==> config.mk <==
export PLATFORM = ihp-sg13g2
export DESIGN_NAME = scalar_decode_stage
export DESIGN_NICKNAME = d
export VERILOG_FILES = /design/src/rtl/qtpa_pkg.sv /design/src/rtl/scalar_decode_comb.sv /design/src/rtl/scalar_decode_stage.sv
export SDC_FILE = /design/constraint.sdc
export NUM_CORES = 1
export LEC_CHECK = 0
export ABC_AREA = 1
export BUFFER_PORTS_ARGS = -buffer_cell sg13g2_buf_2
export CORE_MARGIN = 22
export CORE_UTILIZATION = 47
export DETAILED_ROUTE_END_ITERATION = 10
export PLACE_DENSITY = 0.81
export SYNTH_ARGS = -nofsm -noshare
export SYNTH_HDL_FRONTEND = slang
export SYNTH_SLANG_ARGS = --single-unit
==> constraint.sdc <==
create_clock -name clk -period 1.4 [get_ports clk]
set_input_delay 0.28 -clock clk [delete_from_list [all_inputs] [get_ports clk]]
set_output_delay 0.28 -clock clk [all_outputs]
set_load 0.005 [all_outputs]
==> src/rtl/qtpa_pkg.sv <==
// qtpa_pkg: shared opcode, instruction-format and decode-bundle types for the
// scalar decode stage. Field widths below are the build-wide layout; the stage
// parameters default to them and are checked against them at elaboration.
//
// Instruction layouts (opcode always in [31:26], fields packed below it):
//   SI : op | rd | rs1 | imm[IMM_W-1:0]
//   SR : op | rd | rs1 | rs2 | reserved
//   C  : op | reserved | rs1 | imm[IMM_W-1:0]
package qtpa_pkg;

   localparam int QTPA_DATA_W     = 32;
   localparam int QTPA_INSTR_W    = 32;
   localparam int QTPA_REG_ADDR_W = 4;
   localparam int QTPA_IMM_W      = 18;
   localparam int QTPA_OP_W       = 6;
   localparam int QTPA_SR_PAD_W   = 32 - QTPA_OP_W - 3*QTPA_REG_ADDR_W;

   // Opcode space. Register-ALU ops sit 0x10 above their immediate twins.
   // Encoding 0 is NOP so a cleared bundle reads as a harmless control op.
   typedef enum logic [QTPA_OP_W-1:0] {
      NOP       = 6'h00,
      ADD_IMM   = 6'h01,
      SUB_IMM   = 6'h02,
      SHL_IMM   = 6'h03,
      SHR_IMM   = 6'h04,
      CMP_IMM   = 6'h05,
      MOV_IMM   = 6'h06,
      LCSET_IMM = 6'h07,
      ADD_REG   = 6'h11,
      SUB_REG   = 6'h12,
      SHL_REG   = 6'h13,
      SHR_REG   = 6'h14,
      CMP_REG   = 6'h15,
      MOV_REG   = 6'h16,
      LCSET_REG = 6'h17,
      BRANCH    = 6'h20,
      LOOP      = 6'h21,
      HALT      = 6'h22,
      YIELD     = 6'h23
   } op_t;

   typedef enum logic [1:0] {
      CLS_IMM,
      CLS_REG,
      CLS_CTRL,
      CLS_ILL
   } op_class_t;

   typedef struct packed {
      logic [QTPA_OP_W-1:0]       op;
      logic [QTPA_REG_ADDR_W-1:0] rd;
      logic [QTPA_REG_ADDR_W-1:0] rs1;
      logic [QTPA_IMM_W-1:0]      imm;
   } si_fmt_t;

   typedef struct packed {
      logic [QTPA_OP_W-1:0]       op;
      logic [QTPA_REG_ADDR_W-1:0] rd;
      logic [QTPA_REG_ADDR_W-1:0] rs1;
      logic [QTPA_REG_ADDR_W-1:0] rs2;
      logic [QTPA_SR_PAD_W-1:0]   rsvd;
   } sr_fmt_t;

   typedef struct packed {
      logic [QTPA_OP_W-1:0]       op;
      logic [QTPA_REG_ADDR_W-1:0] rsvd;
      logic [QTPA_REG_ADDR_W-1:0] rs1;
      logic [QTPA_IMM_W-1:0]      imm;
   } c_fmt_t;

   // Bundle presented to the issue point.
   typedef struct packed {
      op_t                        op;
      logic [QTPA_REG_ADDR_W-1:0] rs1;
      logic [QTPA_REG_ADDR_W-1:0] rs2;
      logic [QTPA_REG_ADDR_W-1:0] rd;
      logic                       we;
      logic [QTPA_DATA_W-1:0]     imm;
      logic                       use_imm;
      logic                       illegal;
   } decoded_t;

   function automatic op_class_t op_class(input logic [QTPA_OP_W-1:0] opc);
      case (opc)
         ADD_IMM, SUB_IMM, SHL_IMM, SHR_IMM, CMP_IMM, MOV_IMM, LCSET_IMM:
            return CLS_IMM;
         ADD_REG, SUB_REG, SHL_REG, SHR_REG, CMP_REG, MOV_REG, LCSET_REG:
            return CLS_REG;
         BRANCH, LOOP, HALT, YIELD, NOP:
            return CLS_CTRL;
         default:
            return CLS_ILL;
      endcase
   endfunction

   // ALU ops write rd except compares and loop-count sets.
   function automatic logic op_writes(input logic [QTPA_OP_W-1:0] opc);
      return !(opc == CMP_IMM || opc == LCSET_IMM ||
               opc == CMP_REG || opc == LCSET_REG);
   endfunction

   function automatic logic [QTPA_DATA_W-1:0] sign_extend(input logic [QTPA_IMM_W-1:0] v);
      return QTPA_DATA_W'($signed(v));
   endfunction

endpackage

==> src/rtl/scalar_decode_comb.sv <==
// scalar_decode_comb: purely combinational instruction -> decoded_t decoder.
// Unused fields of each class are driven to zero; an unrecognised opcode
// yields an all-zero bundle with only the illegal flag set.
module scalar_decode_comb
   import qtpa_pkg::*;
#(
   parameter int INSTR_WIDTH = QTPA_INSTR_W
) (
   input  logic [INSTR_WIDTH-1:0] instr,
   output decoded_t               dec
);

   si_fmt_t              si;
   sr_fmt_t              sr;
   c_fmt_t               cf;
   logic [QTPA_OP_W-1:0] opc;

   // All formats live in the low 32 bits; wider words carry sideband above.
   assign si  = si_fmt_t'(instr[31:0]);
   assign sr  = sr_fmt_t'(instr[31:0]);
   assign cf  = c_fmt_t'(instr[31:0]);
   assign opc = si.op;

   // Class-directed field extraction with zero defaults
   always_comb begin
      dec = '0;
      case (op_class(opc))
         CLS_IMM: begin
            dec.op      = op_t'(opc);
            dec.rd      = si.rd;
            dec.rs1     = si.rs1;
            dec.imm     = sign_extend(si.imm);
            dec.use_imm = 1'b1;
            dec.we      = op_writes(opc);
         end
         CLS_REG: begin
            dec.op      = op_t'(opc);
            dec.rd      = sr.rd;
            dec.rs1     = sr.rs1;
            dec.rs2     = sr.rs2;
            dec.we      = op_writes(opc);
         end
         CLS_CTRL: begin
            dec.op      = op_t'(opc);
            dec.rs1     = cf.rs1;
            dec.imm     = sign_extend(cf.imm);
            dec.use_imm = 1'b1;
         end
         default: begin
            dec.illegal = 1'b1;
         end
      endcase
   end

   // Format views overlap; the duplicated opcode copies and reserved bits
   // are deliberately ignored.
   logic unused_fields;
   assign unused_fields = ^{sr.op, sr.rsvd, cf.op, cf.rsvd};

   if (INSTR_WIDTH > 32) begin : g_hi_bits
      logic unused_hi;
      assign unused_hi = ^instr[INSTR_WIDTH-1:32];
   end

endmodule

==> src/rtl/scalar_decode_stage.sv <==
// scalar_decode_stage: registered, back-pressured decode stage between
// instruction queue 0 and the scalar issue point. One-entry output register
// with valid/ready on both sides, flush, sticky illegal flag.
// Optional read/write hazard scoreboard: define QTPA_DECODE_SCOREBOARD_EN.
module scalar_decode_stage
   import qtpa_pkg::*;
#(
   parameter int DATA_WIDTH  = QTPA_DATA_W,
   parameter int INSTR_WIDTH = QTPA_INSTR_W,
   parameter int REG_ADDR_W  = QTPA_REG_ADDR_W,
   parameter int IMM_WIDTH   = QTPA_IMM_W
) (
   input  logic                   clk,
   input  logic                   rst,
   input  logic                   in_valid,
   output logic                   in_ready,
   input  logic [INSTR_WIDTH-1:0] in_instr,
   input  logic                   flush,
   output logic                   out_valid,
   input  logic                   out_ready,
   output op_t                    out_op,
   output logic [REG_ADDR_W-1:0]  out_rs1,
   output logic [REG_ADDR_W-1:0]  out_rs2,
   output logic [REG_ADDR_W-1:0]  out_rd,
   output logic                   out_we,
   output logic [DATA_WIDTH-1:0]  out_imm,
   output logic                   out_use_imm,
   output logic                   out_illegal,
   output logic                   illegal_seen,
   input  logic                   wb_valid,
   input  logic [REG_ADDR_W-1:0]  wb_rd
);

   // The decoded_t layout is fixed by the package; reject a mismatched build.
   if (DATA_WIDTH != QTPA_DATA_W || REG_ADDR_W != QTPA_REG_ADDR_W ||
       IMM_WIDTH != QTPA_IMM_W || INSTR_WIDTH < 32 || IMM_WIDTH > DATA_WIDTH) begin : g_cfg_bad
      $error("scalar_decode_stage: parameters do not match qtpa_pkg field layout");
   end

   localparam int NUM_REGS = 1 << REG_ADDR_W;

   decoded_t dec;
   decoded_t held;
   logic     hazard;
   logic     accept;
   logic     issue;

   scalar_decode_comb #(
      .INSTR_WIDTH (INSTR_WIDTH)
   ) u_decode (
      .instr (in_instr),
      .dec   (dec)
   );

   // hazard is evaluated without in_valid so in_ready never depends on it;
   // accept still requires in_valid, which gives the same handshake.
   assign in_ready = (!out_valid || out_ready) && !flush && !hazard;
   assign accept   = in_valid && in_ready;
   // A flushed bundle is never issued, even if out_ready is high.
   assign issue    = out_valid && out_ready && !flush;

   // Output register: load on accept, drop on issue or flush, hold otherwise
   always_ff @(posedge clk or posedge rst) begin
      if (rst) begin
         out_valid <= 1'b0;
         held      <= '0;
      end else if (accept) begin
         out_valid <= 1'b1;
         held      <= dec;
      end else if (issue || flush) begin
         out_valid <= 1'b0;
      end
   end

   // Sticky record of any accepted illegal instruction
   always_ff @(posedge clk or posedge rst) begin
      if (rst)
         illegal_seen <= 1'b0;
      else if (accept && dec.illegal)
         illegal_seen <= 1'b1;
   end

   assign out_op      = held.op;
   assign out_rs1     = held.rs1;
   assign out_rs2     = held.rs2;
   assign out_rd      = held.rd;
   assign out_we      = held.we;
   assign out_imm     = held.imm;
   assign out_use_imm = held.use_imm;
   assign out_illegal = held.illegal;

`ifdef QTPA_DECODE_SCOREBOARD_EN
   logic [NUM_REGS-1:0] busy;
   logic [NUM_REGS-1:0] busy_nxt;
   logic [NUM_REGS-1:0] pending;
   logic                chk_rs1;
   logic                chk_rs2;

   // Outstanding writes: retired-pending scoreboard plus the held bundle
   always_comb begin
      pending = busy;
      if (out_valid && held.we)
         pending[held.rd] = 1'b1;
   end

   // Only fields the incoming class really uses take part in the check.
   assign chk_rs1 = !dec.illegal;
   assign chk_rs2 = (op_class(dec.op) == CLS_REG);

   assign hazard = (chk_rs1 && pending[dec.rs1]) ||
                   (chk_rs2 && pending[dec.rs2]) ||
                   (dec.we  && pending[dec.rd]);

   // Writeback clears first, issue sets after, so a same-register collision
   // leaves the bit set; writeback is seen by the hazard check one cycle later.
   always_comb begin
      busy_nxt = busy;
      if (wb_valid)
         busy_nxt[wb_rd] = 1'b0;
      if (issue && held.we)
         busy_nxt[held.rd] = 1'b1;
   end

   // Scoreboard state; unaffected by flush
   always_ff @(posedge clk or posedge rst) begin
      if (rst)
         busy <= '0;
      else
         busy <= busy_nxt;
   end
`else
   assign hazard = 1'b0;

   logic unused_wb;
   assign unused_wb = ^{wb_valid, wb_rd, NUM_REGS[0]};
`endif

endmodule

Word level (Yosys, flattened, before mapping):

Memory sizes are Yosys's and may differ from the RTL's.
Index checks and enable logic that the tools add are counted.

* register bits after elaboration: 55
* bits in read-only memories: 128
* input port bits: 42
* output and inout bits: 56
* memories: 1

* equal/unequal tests: 6
* muxes and demuxes: 7
* reduce and logical (&&, ||, !) cells: 18

Memories
* (name not given): words 64, bits a word 2, rd ports 1, clocked after memory_dff 0, write ports 0, RTL line qtpa_pkg.sv:84 `case (opc)`

Operators with widths (number)
* $mux 33: 1
* $eq 6x3->1 const B: 2
* $eq 6x5->1 const B: 2
* $mux 10: 1
* $logic_and 1x1->1: 5
* $logic_or 1x1->1: 5
* $mux 5: 1
* $mux 4: 1
* $reduce_or 2->1: 2
* $logic_not 1->1: 3
* $mux 1: 3
* $reduce_or 3->1: 1
* $eq 2x1->1 const B: 1
* $eq 2x2->1 const B: 1
* $logic_not 2->1: 1
* $reduce_bool 2->1: 1

Depth between registers and ports, before layout:

Gate-level depths: netlist (run 1).

* word-level depth: 6
* mapped depth: 8

Cells and area by module:

Synthesis (run 1) repeated with hierarchy kept, for this count alone.

* cell total of the unflattened synthesis: 321
* area total of the unflattened synthesis: 5552.1 um^2

Modules (own cells, without submodules)
* scalar_decode_stage: times used 1, cells each 246, area an instance 4877.1 um^2, sequential area each 2694.4 um^2
* scalar_decode_comb: times used 1, cells each 75, area an instance 675.0 um^2, sequential area each 0.0 um^2

Worst setup path after synthesis (run 1):

OpenSTA, ideal clock, no wires.

* path kind: input to register
* start: input port out_ready
* end: register held, in the netlist out_imm[3]
* setup time: 0.127 ns
* data arrival time: 0.757 ns
* required time: 1.273 ns
* setup slack: 0.516 ns
* cell stages on the path: 7
* path buffers: 2
* cells stage by stage: inv_1 > nand2_1 > nand3_1 > buf_2 > buf_1 > nand2_1 > o21ai_1

* cells in the longest elaborated chain, start to end: 3

RTL lines
* start, declared: RTL line scalar_decode_stage.sv:20 `input logic out_ready,`
* $logic_or 1x1->1: RTL line scalar_decode_stage.sv:57 `assign in_ready = (!out_valid || out_ready) && !flush && !hazard;`
* $logic_and 1x1->1: RTL line scalar_decode_stage.sv:57
* $logic_and 1x1->1: RTL line scalar_decode_stage.sv:58 `assign accept = in_valid && in_ready;`
* end signal, assigned: RTL line scalar_decode_stage.sv:66 `held <= '0;`
* end signal, assigned: RTL line scalar_decode_stage.sv:69 `held <= dec;`
* end, declared: RTL line scalar_decode_stage.sv:43 `decoded_t held;`

Every way passes these cells.
A chain may end at the register's enable or synchronous reset.

Final worst setup path (run 1):

* start: register out_valid
* end: register held, in the netlist out_imm[12]

* cells in the longest elaborated chain, start to end: 4

RTL lines
* start, declared: RTL line scalar_decode_stage.sv:19 `output logic out_valid,`
* start signal, assigned: RTL line scalar_decode_stage.sv:65 `out_valid <= 1'b0;`
* start signal, assigned: RTL line scalar_decode_stage.sv:68 `out_valid <= 1'b1;`
* start signal, assigned: RTL line scalar_decode_stage.sv:71 `out_valid <= 1'b0;`
* $logic_not 1->1: RTL line scalar_decode_stage.sv:57
* $logic_or 1x1->1: RTL line scalar_decode_stage.sv:57
* $logic_and 1x1->1: RTL line scalar_decode_stage.sv:57
* $logic_and 1x1->1: RTL line scalar_decode_stage.sv:58

Every way passes these cells.

==> results of run 1 <==
## power groups by stage
stage	logic, mW	registers, mW	clock network [mW]
floorplan	0.109	1.71	0
global placement	0.257	1.70	0
detailed placement	0.261	1.71	0
CTS	0.262	1.69	0.485
global route	0.289	1.69	0.522
finish	0.255	1.69	0.469
## cells by family (layout without fill, tap and decap cells)
family / count (synthesis) / in the layout
simple gates: 70 / 70
compound gates: 35 / 35
buf+inv: 65 / 161
flops: 40 / 40
other cells: 1 / 1
## cell usage in the layout, fill, tap and decap left out, drive strengths merged, types with 2 or more instances in the layout
cell type,netlist,routed
nand2,47,47
buf,23,119
dfrbpq,40,40
nand2b,2,2
inv,42,42
nor2,8,8
nand3,6,6
o21ai,34,34
nor2b,6,6
## how the worst min path moves through the flow
stage / from / end / cells past startpoint
4_1_cts: flush / out_valid / 2
5_1_grt: flush / out_valid / 2
3_3_place_gp: illegal_seen / illegal_seen / 1
2_1_floorplan: illegal_seen / illegal_seen / 1
6_report: flush / out_valid / 2
3_5_place_dp: illegal_seen / illegal_seen / 1
## stage by stage
step | total power [mW] | cell area [µm²] | hold slack [ps]
5_1_grt | 2.50 | 4160 | 169
6_report | 2.41 | 4160 | 192
3_3_place_gp | 1.96 | 4030 | 276
2_1_floorplan | 1.82 | 3270 | 271
3_5_place_dp | 1.97 | 4030 | 278
4_1_cts | 2.43 | 4160 | 181
## layer usage
layer	vias up	share of wire (%)	global-route usage, %
Metal4	0	0.97	0
Metal2	623	54	14.9
Metal3	18	45	10.8
Metal5	-	0	0
Metal1	842	-	-
## flip-flops by register name, summed over array words and instances (netlist names)
| register | count |
|---|---|
| out_we | 1 |
| out_rd | 4 |
| out_use_imm | 1 |
| out_imm | 18 |
| out_valid | 1 |
| out_rs2 | 4 |
| illegal_seen | 1 |
| out_rs1 | 4 |
| out_op | 5 |
| out_illegal | 1 |
## area by class of cell
| type | count | share of cell area [%] |
|---|---|---|
| tie | 1 | 0.174 |
| multi-input combinational | 105 | 20.7 |
| timing repair buffer | 110 | 23.3 |
| clock buffer | 9 | 3.14 |
| inverter | 42 | 5.62 |
| sequential | 40 | 47.1 |
==> summary.md, run 1 <==
Once the floorplan was initialized, standard cells occupied 49.7% of the core. The Yosys warning count came out at 1. Total number of placement rows: 21. In this run the clock root is driven by a sg13g2_buf_4.

The predominant post-synthesis flop cell is sg13g2_dfrbpq_1. On the critical path, the stage with the largest delay is an instance of sg13g2_dfrbpq_1. The later pin in the worst-skew pair is clocked with a latency of 220 ps. After layout, the worst path uses 78.2% of the clock period. The critical path contains buffers and inverters numbering 3 combined.

For the length of routed Metal4 wiring, the log shows 69 µm. The logs give 9 for the pin count of the biggest net entering global routing and 70.0% for the sequential share of power. In this run, the clock network consumes 19.4% of the power. At the end of routability-driven placement, the weighted congestion stood at 0.550.

The worst-case setup slack after placement came out at 154 ps. The synthesized design spends more area on one cell type than any other, namely sg13g2_dfrbpq_1. The number of antenna violations at the first check in global routing was 0. The tools report the length of routed wiring on Metal2 as 3.80 mm. The mux share of post-synthesis cell area is 0%, and the total power divided by cell area is 579 nW/µm². The worst path meets setup with 306 ps of slack. In this run the number of H-tree levels came out at 3.

On the worst path, the slowest cell contributes a delay of 200 ps. Worst hold path class: input pin to flop. The run gives 0.0149 V as the peak supply drop. The net switching share of the total power is 16.1%, and the area fraction in compound gates after synthesis is 9.70%. The first global-routing pass estimated 10.7 mm of wire. The horizontal die dimension came out at 127 µm. Yosys instantiated no cell more often than sg13g2_nand2_1. The run gives 0 as the number of endpoints with negative hold slack in the final report.

Yosys attributes the largest share of cell area to sg13g2_dfrbpq_1 60%, sg13g2_nand2_1 10%, sg13g2_o21ai_1 9.4%. The number of antenna diodes in the final layout is 0. The worst register-to-register path has a setup slack of 310 ps. The depth of the most critical reg-to-reg path was 7; the final worst clock skew was 3.76 ps. The mapped netlist covers 3270 µm².

In the detailed route, the total length drawn on Metal3 is 3.22 mm. Derived from the worst setup path, the maximum achievable clock frequency is 914 MHz. For the relative contribution of combinational cells to total power, the log shows 10.6%. Dividing the detail-routed wire length by the instance count gives 23.1 µm.

The die is 127 µm tall. Each instance of the synthesized netlist takes up on average 15.5 µm². The run gives 6590 µm² as the area of the core. Adding up every negative setup slack in the final design gives 0 ps. The post-synthesis to final-layout area growth was 27.1%. The tools report the leakage component of the power as 170 nW. The routed layout has 1483 vias.

Simple-gate portion of the synthesized area: 16.7%. Traced cell by cell, the critical path runs through nand2_1, nand3_1, buf_1, buf_1, buf_1, nand2_1, o21ai_1. The via count of the first global-routing pass is 1623, and the synthesis-stage register bit count is 40.

The die covers 16200 µm². The worst register-to-register path begins at out_valid. For the number of buffers inserted by hold repair at cts, the log shows 0. At the end of the flow, the number of nets in the layout was 351. For the worst setup path, the data arrival time is 1190 ps. In the routed layout, each cell is associated on average with a via count of 4.83. During tapcell insertion the tool placed 0 well taps. At the pin with the least slew margin, the transition time is 225 ps.

Setup repair after global routing left no endpoint under its margin. The HPWL after detailed placement is 5.95 mm. The run gives 0 as the count of nets left with antenna violations after detail routing. The tools report the number of instances in the synthesized netlist as 211.

The cell occurring most often along the worst timing path was sg13g2_buf_1. The worst setup path is captured at a flop. The flow ran to the end, and the final reports show no timing, DRC or antenna violations.

The detailed router finished its first iteration with 67 violations. TritonCTS built the clock tree. The post-route minimum period is 1090 ps. The critical path is of the flop to flop type.

After synthesis, the largest family of logic cells by area is simple AND/OR/NAND/NOR gates. Summing all flip-flop and latch instances after layout gives 1960 µm². The tools report the critical path startpoint as out_valid.

Buffers added to address setup during post-CTS repair amount to 0. The final setup violation count is 0. The sum of overflow across all layers after global routing came out at 0.

98 I/O pins were placed. For the combined area of the multi-input logic cells, the log shows 864 µm². The number of unique standard cell types used by synthesis was 18. Counting along the longest clock path gives a buffer depth of 2. Grouping stages by cell kind, the critical path spends the most delay in buffers and inverters.

The logs give 298 for the cell count after placement and 2.02 mW for the internal power component. For this run, design rule violations remaining after detail routing come to 0. The run gives 0 as the final-report max-slew violation count. In this run the worst path has a maximum fanout of 8. Sort of element at the start of the critical path: a flop. For this design the total switching power over the nets is 0.388 mW. The clock transition at the register clock pins on the worst setup and hold paths after CTS was 40 ps; the aggregate global-route resource usage was 6.31%. The fraction of layout instances using a drive strength above 1 was 34.5%. The number of port buffers works out to 91. Of the total synthesized cell area, the portion taken by XOR and XNOR cells is 0%.

Summed over its instances, the top area cell type makes up 59.8% of the synthesized netlist area. The end of the critical path is out_imm[12]. In this run the critical register-to-register path is captured at out_imm[12]. In this run, CTS created clock tree buffers numbering 9.

For the worst max-slew margin expressed relative to the limit, the log shows 91.0%. Critical path data required time: 1490 ps. Excluding fillers, the count of instances in the completed layout stands at 307. Max-cap violations in this run came to 0. The number of max-fanout violations in the final report is 0.

The overall routed net length is 7.09 mm. The commonest cells after synthesis are 46 x sg13g2_nand2_1, 41 x sg13g2_inv_1, 40 x sg13g2_dfrbpq_1. The tools report the end-of-flow core utilization as 63.2%. The number of sinks driven by the clock tree came out at 40.

Counting the fill cells in the layout gives 379. Synthesis produced a netlist with a net count of 253. The share of the yosys chip area belonging to registers was 59.8%; the logic depth of the worst path, buffers included was 7. The count of TritonRoute iterations in the first routing pass came out at 4.

The number of gates given a new drive strength after cts is 0.
No activity file was read; power rests on OpenSTA's default activity.
==> run 2, diff against run 1 <==
ABC_AREA = 0   (was 1)
CORE_UTILIZATION = 43   (was 47)
PLACE_DENSITY = 0.77   (was 0.81)
clock period = 1 ns   (was 1.4 ns; I/O delays follow)
==> run 2 against run 1 <==
Sequential power grew 40%. Combinational power grew 77%. Clock skew decreased by 2.0 ps. Die area up 12%. Hold slack worse by 53 ps. Largest cell class unchanged. Clock power up 42%. Via count increased by 13%. Non-clock buffer count grew 23. Critical endpoint is now in_ready. Sequential share of layout area fell by 4.8 points. Routed wire length rose by 20%. Register-to-register slack lost 240 ps.
==> summary.md, run 2 <==
After layout, the worst path uses 93.7% of the clock period. The post-synth design cell area is 3550 µm² (+8.3%). The worst hold path terminates at out_rd[2].

The depth of the most critical reg-to-reg path is 5 (-2), and the fraction of layout instances using a drive strength above 1 is 38.5% (+3.9 points). The number of standard cells in the final layout excluding fillers is 312 (+1.6%). After layout, the minimum clock period comes to 937 ps. The share of the yosys chip area belonging to registers was 55.3% (-4.6 points).

Among all flip-flop cells after synthesis, the most frequent one is sg13g2_dfrbpq_1. Area fraction in compound gates after synthesis: 11.4% (+1.7 points). The worst hold slack is 140 ps (-52.6 ps).

The data arrival time of the critical path is 740 ps (-450 ps), and the maximum achievable frequency is 1070 MHz. The worst-case setup slack after placement is -15.9 ps (-170 ps), and the total buffers and inverters traversed by the critical path is 2 (-1). The logs give 0 (unchanged) for the sum of overflow across all layers after global routing and 12.1 mm (+13%) for the global-route wire length before repair.

Ranked by instance count, the synthesized netlist is headed by 40 x sg13g2_dfrbpq_1, 30 x sg13g2_o21ai_1, 23 x sg13g2_inv_1. The count of nets left with antenna violations after detail routing is 0 (unchanged), and the detail-routed net length per standard cell is 27.2 µm (+18%). The logs give 2 (unchanged) for the largest buffer count on any clock path and 40 (unchanged) for the number of sinks driven by the clock tree.

The number of buffers inserted during clock tree synthesis came out at 9 (unchanged). The tools report the pin count of the biggest net entering global routing as 9 (unchanged). The logs give 4650 µm² (+12%) for the final design instance area without fill and 356 (+1.4%) for the count of nets after finishing. The run gives 0 (unchanged) as the number of max-fanout violations in the final report. Root buffer selected by CTS: sg13g2_buf_4. The number of violations reported at the end of detailed-routing iteration 0 was 52 (-22%); the number of antenna violations at the first check in global routing was 0 (unchanged).

The overall power came out at 3.48 mW (+44%). The total number of placement rows came out at 23 (+9.5%). The tools report the startpoint of the worst-slack reg-to-reg timing path as out_valid. The logs give 0.00408 V (-73%) for the peak supply drop and 1.74 ps (-2.02 ps) for the final worst clock skew. After detailed routing, no signal wire sits above Metal4. Yosys instantiated no cell more often than sg13g2_dfrbpq_1. The worst max-slew margin expressed relative to the limit is 90.5% (-0.51 points), and the final setup slack of the worst path is 62.7 ps (-243 ps). The die extent in y works out to 135 µm (+5.7%).

The capture point of the worst reg-to-reg path was out_rs1[0]. The horizontal die dimension was 135 µm (+5.7%); the fill cell total of the finished layout was 437 (+15%). The signal on the critical path passes through nor2b_2, buf_8, nor2_1, buf_2.

Setup TNS: 0 ps (unchanged). The mux share of post-synthesis cell area is 9.72% (+9.7 points), and the detailed placement HPWL is 7.03 mm (+18%). The run finished with clean final reports. The xor-xnor portion of the synthesized cell area is 0% (unchanged), and the max capacitance violation total is 0 (unchanged). Yosys attributes the largest share of cell area to sg13g2_dfrbpq_1 55%, sg13g2_mux2_1 9.7%, sg13g2_o21ai_1 7.7%. The number of unique standard cell types used by synthesis came out at 24 (+6).

For the length of routed Metal4 wiring, the log shows 176 µm (+160%). The logs give 0 (unchanged) for the final setup violation count and 4430 µm² (+9.9%) for the placed standard-cell area. In the layout the commonest cells are 97 x sg13g2_buf_2, 39 x sg13g2_dfrbpq_1, 30 x sg13g2_o21ai_1, 30 x sg13g2_buf_1, 22 x sg13g2_inv_1. Flip-flop count of the largest register after layout: 18 (unchanged). For the number of placed I/O pins, the log shows 98 (unchanged).

The H-tree depth is 3 (unchanged), and the clock transition at the register clock pins on the worst setup and hold paths after CTS is 40 ps (about the same). The via count of the first global-routing pass was 1711 (+5.4%). The setup slack of the most critical reg-to-reg path was 70 ps (-240 ps); the final-report max-slew violation count was 0 (unchanged). Critical path data required time: 800 ps (-690 ps).

The tools report the worst hold path startpoint as in_instr[24]. The post-synthesis to final-layout area growth works out to 31.1%. The count of TritonRoute iterations in the first routing pass is 4 (unchanged), and the largest fanout of any net on the critical path is 4 (-4).

For the cell count after placement, the log shows 297 (-0.34%). The end-of-flow core utilization was 58.9% (-4.3 points). Critical path's largest stage delay: 190 ps (about the same). The total number of vias was 1674 (+13%); the length of routed wiring on Metal2 was 4.56 mm (+20%). Area of the core: 7890 µm² (+20%). The critical path class was flop to output port.

The initial cell density of the core came out at 45.0% (-4.7 points). The run gives 197 (-6.6%) as the number of instances in the synthesized netlist. TritonCTS built the clock tree.

The total power divided by cell area was 748 nW/µm² (+29%); the clock latency at the later pin of the worst-skew pair was 230 ps (about the same). Die area: 18200 µm² (+12%). The simple-gate portion of the synthesized area came out at 12.6% (-4.1 points). Global placement routability congestion: 0.553 (+0.58%).

The critical path capture point type was an output port. The leakage component of the power was 230 nW (+35%); the area fraction of the dominant cell type after synthesis was 55.3% (-4.6 points). Aggregate global-route resource usage: 6.47% (+0.16 points). Broken down by cell family, the worst path's largest delay share belongs to flip-flops. The number of cells traversed by the worst hold path was 3 (+1). By area, the combinational part of the netlist is dominated by simple AND/OR/NAND/NOR gates.

The average instance area after synthesis is 18.0 µm² (+16%), and the overall routed net length is 8.49 mm (+20%). The Yosys warning count was 1 (unchanged). The run gives 0 (unchanged) as the DRC violations left.

Slowest library cell on the worst path: sg13g2_dfrbpq_2. The net count after synthesis is 239 (-5.5%). STA classifies the critical path startpoint as a flop. The number of port buffers is 91 (unchanged). The run gives 0 (unchanged) as the number of endpoints with negative hold slack in the final report. The slew at the pin with the worst max-slew slack works out to 237 ps (+12.8 ps). The path class of the tightest hold or removal check is input pin to flop.

sg13g2_dfrbpq_1 takes more of the synthesized area than any other cell. The amount of wire on Metal3 after detailed routing came out at 3.75 mm (+16%). The well tap count is 0 (unchanged). The library cell used most frequently in the layout, excluding fill and tap cells, is sg13g2_buf_2. The mean number of vias per cell was 5.37 (+11%). The synthesis-stage register bit count came out at 40 (unchanged). The number of diodes added for antenna fixing was 0 (unchanged).
[run 2: cell families (layout without fill, tap and decap cells)]
kind of cell	after synthesis	in the layout
other	1	1
flip-flops	40	40
multiplexers	19	19
AND/OR/NAND/NOR	45	45
AO/OA/AOI/OAI	42	42
buffers and inverters	50	165
[run 2: layer usage]
layer,global-route usage [%],vias to the layer above
Metal1,-,920
Metal2,16.5,720
Metal3,10.2,34
Metal4,0,0
Metal5,0,-
[run 2: power by group]
part / total [mW] / internal (mW) / switching, mW
Combinational: 0.452 / 0.242 / 0.210
Sequential: 2.36 / 2.32 / 0.0407
Clock: 0.668 / 0.329 / 0.339
Total: 3.48 / 2.89 / 0.590
[run 2: area by class of cell]
| type | count | area [µm²] | share of cell area [%] |
|---|---|---|---|
| Sequential cell | 40 | 1960 | 42.2 |
| Clock buffer | 9 | 131 | 2.81 |
| Inverter | 23 | 127 | 2.73 |
| Tie cell | 1 | 7.26 | 0.156 |
| Timing Repair Buffer | 133 | 1220 | 26.3 |
| Multi-Input combinational cell | 106 | 1200 | 25.8 |
[run 2: how the worst max path moves through the flow]
stage / startpoint / endpoint / slack [ps] / cells past startpoint
3_3_place_gp: flush / out_imm[9] / 20 / 5
6_report: out_valid / in_ready / 60 / 4
2_1_floorplan: out_valid / out_imm[2] / 150 / 5
4_1_cts: out_valid / out_imm[9] / 8 / 5
5_1_grt: out_valid / out_rs1[0] / -30 / 5
3_5_place_dp: flush / out_imm[9] / -20 / 5
[run 2: repair_timing]
action	4_1_cts	5_1_grt
gates resized for setup	2	2
endpoints found under the setup margin	1	17
setup buffers	1	5
pin swaps	0	1
hold buffers	0	0
[run 2: worst register-to-register path, delay by kind of cell (launching register included)]
kind | cells | stage delay (ps)
DFF | 1 | 180
buffers and inverters | 2 | 220
AOI/OAI and AO/OA | 1 | 120
and+or+nand+nor | 2 | 270
==> run 3, diff against run 2 <==
RECOVER_POWER = 100   (was default)
==> run 3 against run 2 <==
First-iteration DRC count up 7.7%. Fmax about the same. Routed wire length down 0.51%. Clock power about the same. Clock-buffer cell count unchanged. Sequential share of layout area up 1.0 points. Sequential cell count unchanged. Design area down 2.3%. Largest cell class unchanged.
==> summary.md, run 3 (synthesis gave the netlist of run 2 again) <==
The number of buffers inserted during clock tree synthesis is 9 (unchanged). For the clock latency at the later pin of the worst-skew pair, the log shows 230 ps (about the same). The total number of placement rows came out at 23 (unchanged).

The DRC violations left is 0 (unchanged), and the detailed placement HPWL is 7.03 mm (unchanged). The total number of vias was 1682 (+0.48%). The critical path data required time was 800 ps (about the same); the number of endpoints with negative hold slack in the final report was 0 (unchanged). For the overall power, the log shows 3.44 mW (-0.98%). The cell count after placement is 297 (unchanged). The run gives 90.5% (about the same) as the worst max-slew margin expressed relative to the limit. The largest buffer count on any clock path was 2 (unchanged); the total power divided by cell area was 758 nW/µm² (+1.4%). The data arrival time of the critical path came out at 740 ps (about the same).

The aggregate global-route resource usage was 6.47% (unchanged); the final worst clock skew was 0.982 ps (-0.758 ps). The final setup slack of the worst path is 61.8 ps (-0.909 ps). The setup slack of the most critical reg-to-reg path is 70 ps (about the same). The horizontal die dimension was 135 µm (unchanged); the well tap count was 0 (unchanged).

The clock transition at the register clock pins on the worst setup and hold paths after CTS was 40 ps (about the same); the number of port buffers was 91 (unchanged). The logs give 0 (unchanged) for the max capacitance violation total and 12.1 mm (unchanged) for the global-route wire length before repair. The die extent in y was 135 µm (unchanged); the overall routed net length was 8.44 mm (-0.51%). The post-synthesis to final-layout area growth works out to 28.0%.

The tools report the count of nets after finishing as 356 (unchanged). The critical path capture point type is an output port. For the fill cell total of the finished layout, the log shows 458 (+4.8%). In the layout the commonest cells are 88 x sg13g2_buf_1, 39 x sg13g2_dfrbpq_1, 39 x sg13g2_buf_2. The final-report max-slew violation count came out at 0 (unchanged).

The commonest non-fill, non-tap cell in the layout was sg13g2_buf_1. The tools report the initial cell density of the core as 45.0% (unchanged). The tightest min-delay check is of the input pin to flop type. The critical path class is flop to output port. The post-route minimum period is 938 ps (+0.909 ps), and the share of the clock period used by the worst path after layout is 93.8% (about the same). Leakage component of the power: 230 nW (+0.11%). The H-tree depth was 3 (unchanged). The largest fanout of any net on the critical path was 4 (unchanged); the final setup violation count was 0 (unchanged). For the maximum achievable frequency, the log shows 1070 MHz (about the same). The run gives 0 (unchanged) as the sum of overflow across all layers after global routing.

The tools report the number of max-fanout violations in the final report as 0 (unchanged). TritonCTS built the clock tree. The slew at the pin with the worst max-slew slack came out at 239 ps (+1.64 ps). Number of sinks driven by the clock tree: 40 (unchanged). The number of antenna violations at the first check in global routing was 0 (unchanged). The tools report the count of TritonRoute iterations in the first routing pass as 4 (unchanged).

For the pin count of the biggest net entering global routing, the log shows 9 (unchanged). The count of nets left with antenna violations after detail routing was 0 (unchanged). The fraction of layout instances using a drive strength above 1 came out at 19.6% (-19 points). Global placement routability congestion: 0.553 (unchanged). STA classifies the critical path startpoint as a flop. The detail-routed net length per standard cell works out to 27.1 µm (-0.51%). The tools report the die area as 18200 µm² (unchanged).

The setup TNS is 0 ps (unchanged). CTS placed an instance of sg13g2_buf_4 at the clock tree root. Area of the core: 7890 µm² (unchanged). The tools report the number of placed I/O pins as 98 (unchanged). The via count of the first global-routing pass is 1711 (unchanged), and the worst-case setup slack after placement is -15.9 ps (unchanged).

The end-of-flow core utilization is 57.6% (-1.4 points), and the number of standard cells in the final layout excluding fillers is 312 (unchanged). The number of violations reported at the end of detailed-routing iteration 0 is 56 (+7.7%). Peak supply drop: 0.00370 V (-9.2%).

The mean number of vias per cell works out to 5.39 (+0.48%). The flow ran to the end, and the final reports show no timing, DRC or antenna violations. The number of diodes added for antenna fixing is 0 (unchanged), and the flip-flop count of the largest register after layout is 18 (unchanged).
-- run 3: cell types whose count changed in the layout (fill, tap and decap cells not counted) --
cell | before | now
sg13g2_buf_2 | 97 | 39
sg13g2_inv_2 | 1 | 0
sg13g2_inv_1 | 22 | 23
sg13g2_buf_1 | 30 | 88
-- run 3: path summary, 6_finish.rpt --
kind | endpoint | cells after the start | from
setup / recovery | in_ready | 4 | out_valid
hold / removal | out_rd[2] | 3 | in_instr[24]
setup reg to reg | out_imm[9] | 6 | out_valid
hold reg to reg | illegal_seen | 1 | illegal_seen
max in group asynchronous | out_rd[0] | 4 | rst
min in group asynchronous | out_imm[12] | 2 | rst
-- run 3: per-layer routing --
layer	wire length, µm	global-route usage (%)	vias to the layer above	share of wire [%]
Metal1	-	-	921	-
Metal2	4500	16.5	723	53
Metal3	3770	10.2	38	45
Metal4	172	0	0	2.0
Metal5	0	0	-	0
-- run 3: what timing repair did --
| item | 4_1_cts | 5_1_grt |
|---|---|---|
| gates resized for setup | 2 | 2 |
| setup buffers | 1 | 5 |
| pin swaps | 0 | 1 |
| endpoints found under the setup margin | 1 | 17 |
| hold buffers | 0 | 0 |
-- run 3: report_power, final --
part	switching, mW	internal (mW)	total (mW)
sequential	0.0393	2.32	2.36
clock	0.342	0.329	0.671
combinational	0.209	0.207	0.417
total	0.590	2.85	3.44
-- run 3: worst max-delay path, cell delays in order, from the launching register on --
cell	delay, ps
sg13g2_dfrbpq_2	190
sg13g2_nor2b_2	120
sg13g2_buf_8	90
sg13g2_nor2_1	30
sg13g2_buf_2	80
-- run 3: stage by stage --
| step | cell area [µm²] | hold slack [ps] |
|---|---|---|
| floorplan | 3550 | 253 |
| global placement | 4430 | 275 |
| detailed placement | 4430 | 279 |
| CTS | 4580 | 131 |
| global route | 4540 | 119 |
| finish | 4540 | 138 |
-- run 3: final cells by class --
cell class,instances,area [µm²],share of cell area [%]
clock buffers,9,131,2.88
flip-flops and latches,40,1960,43.2
tie cells,1,7.26,0.160
inverters,23,125,2.76
repair buffers,133,1120,24.6
multi-input cells,106,1200,26.4
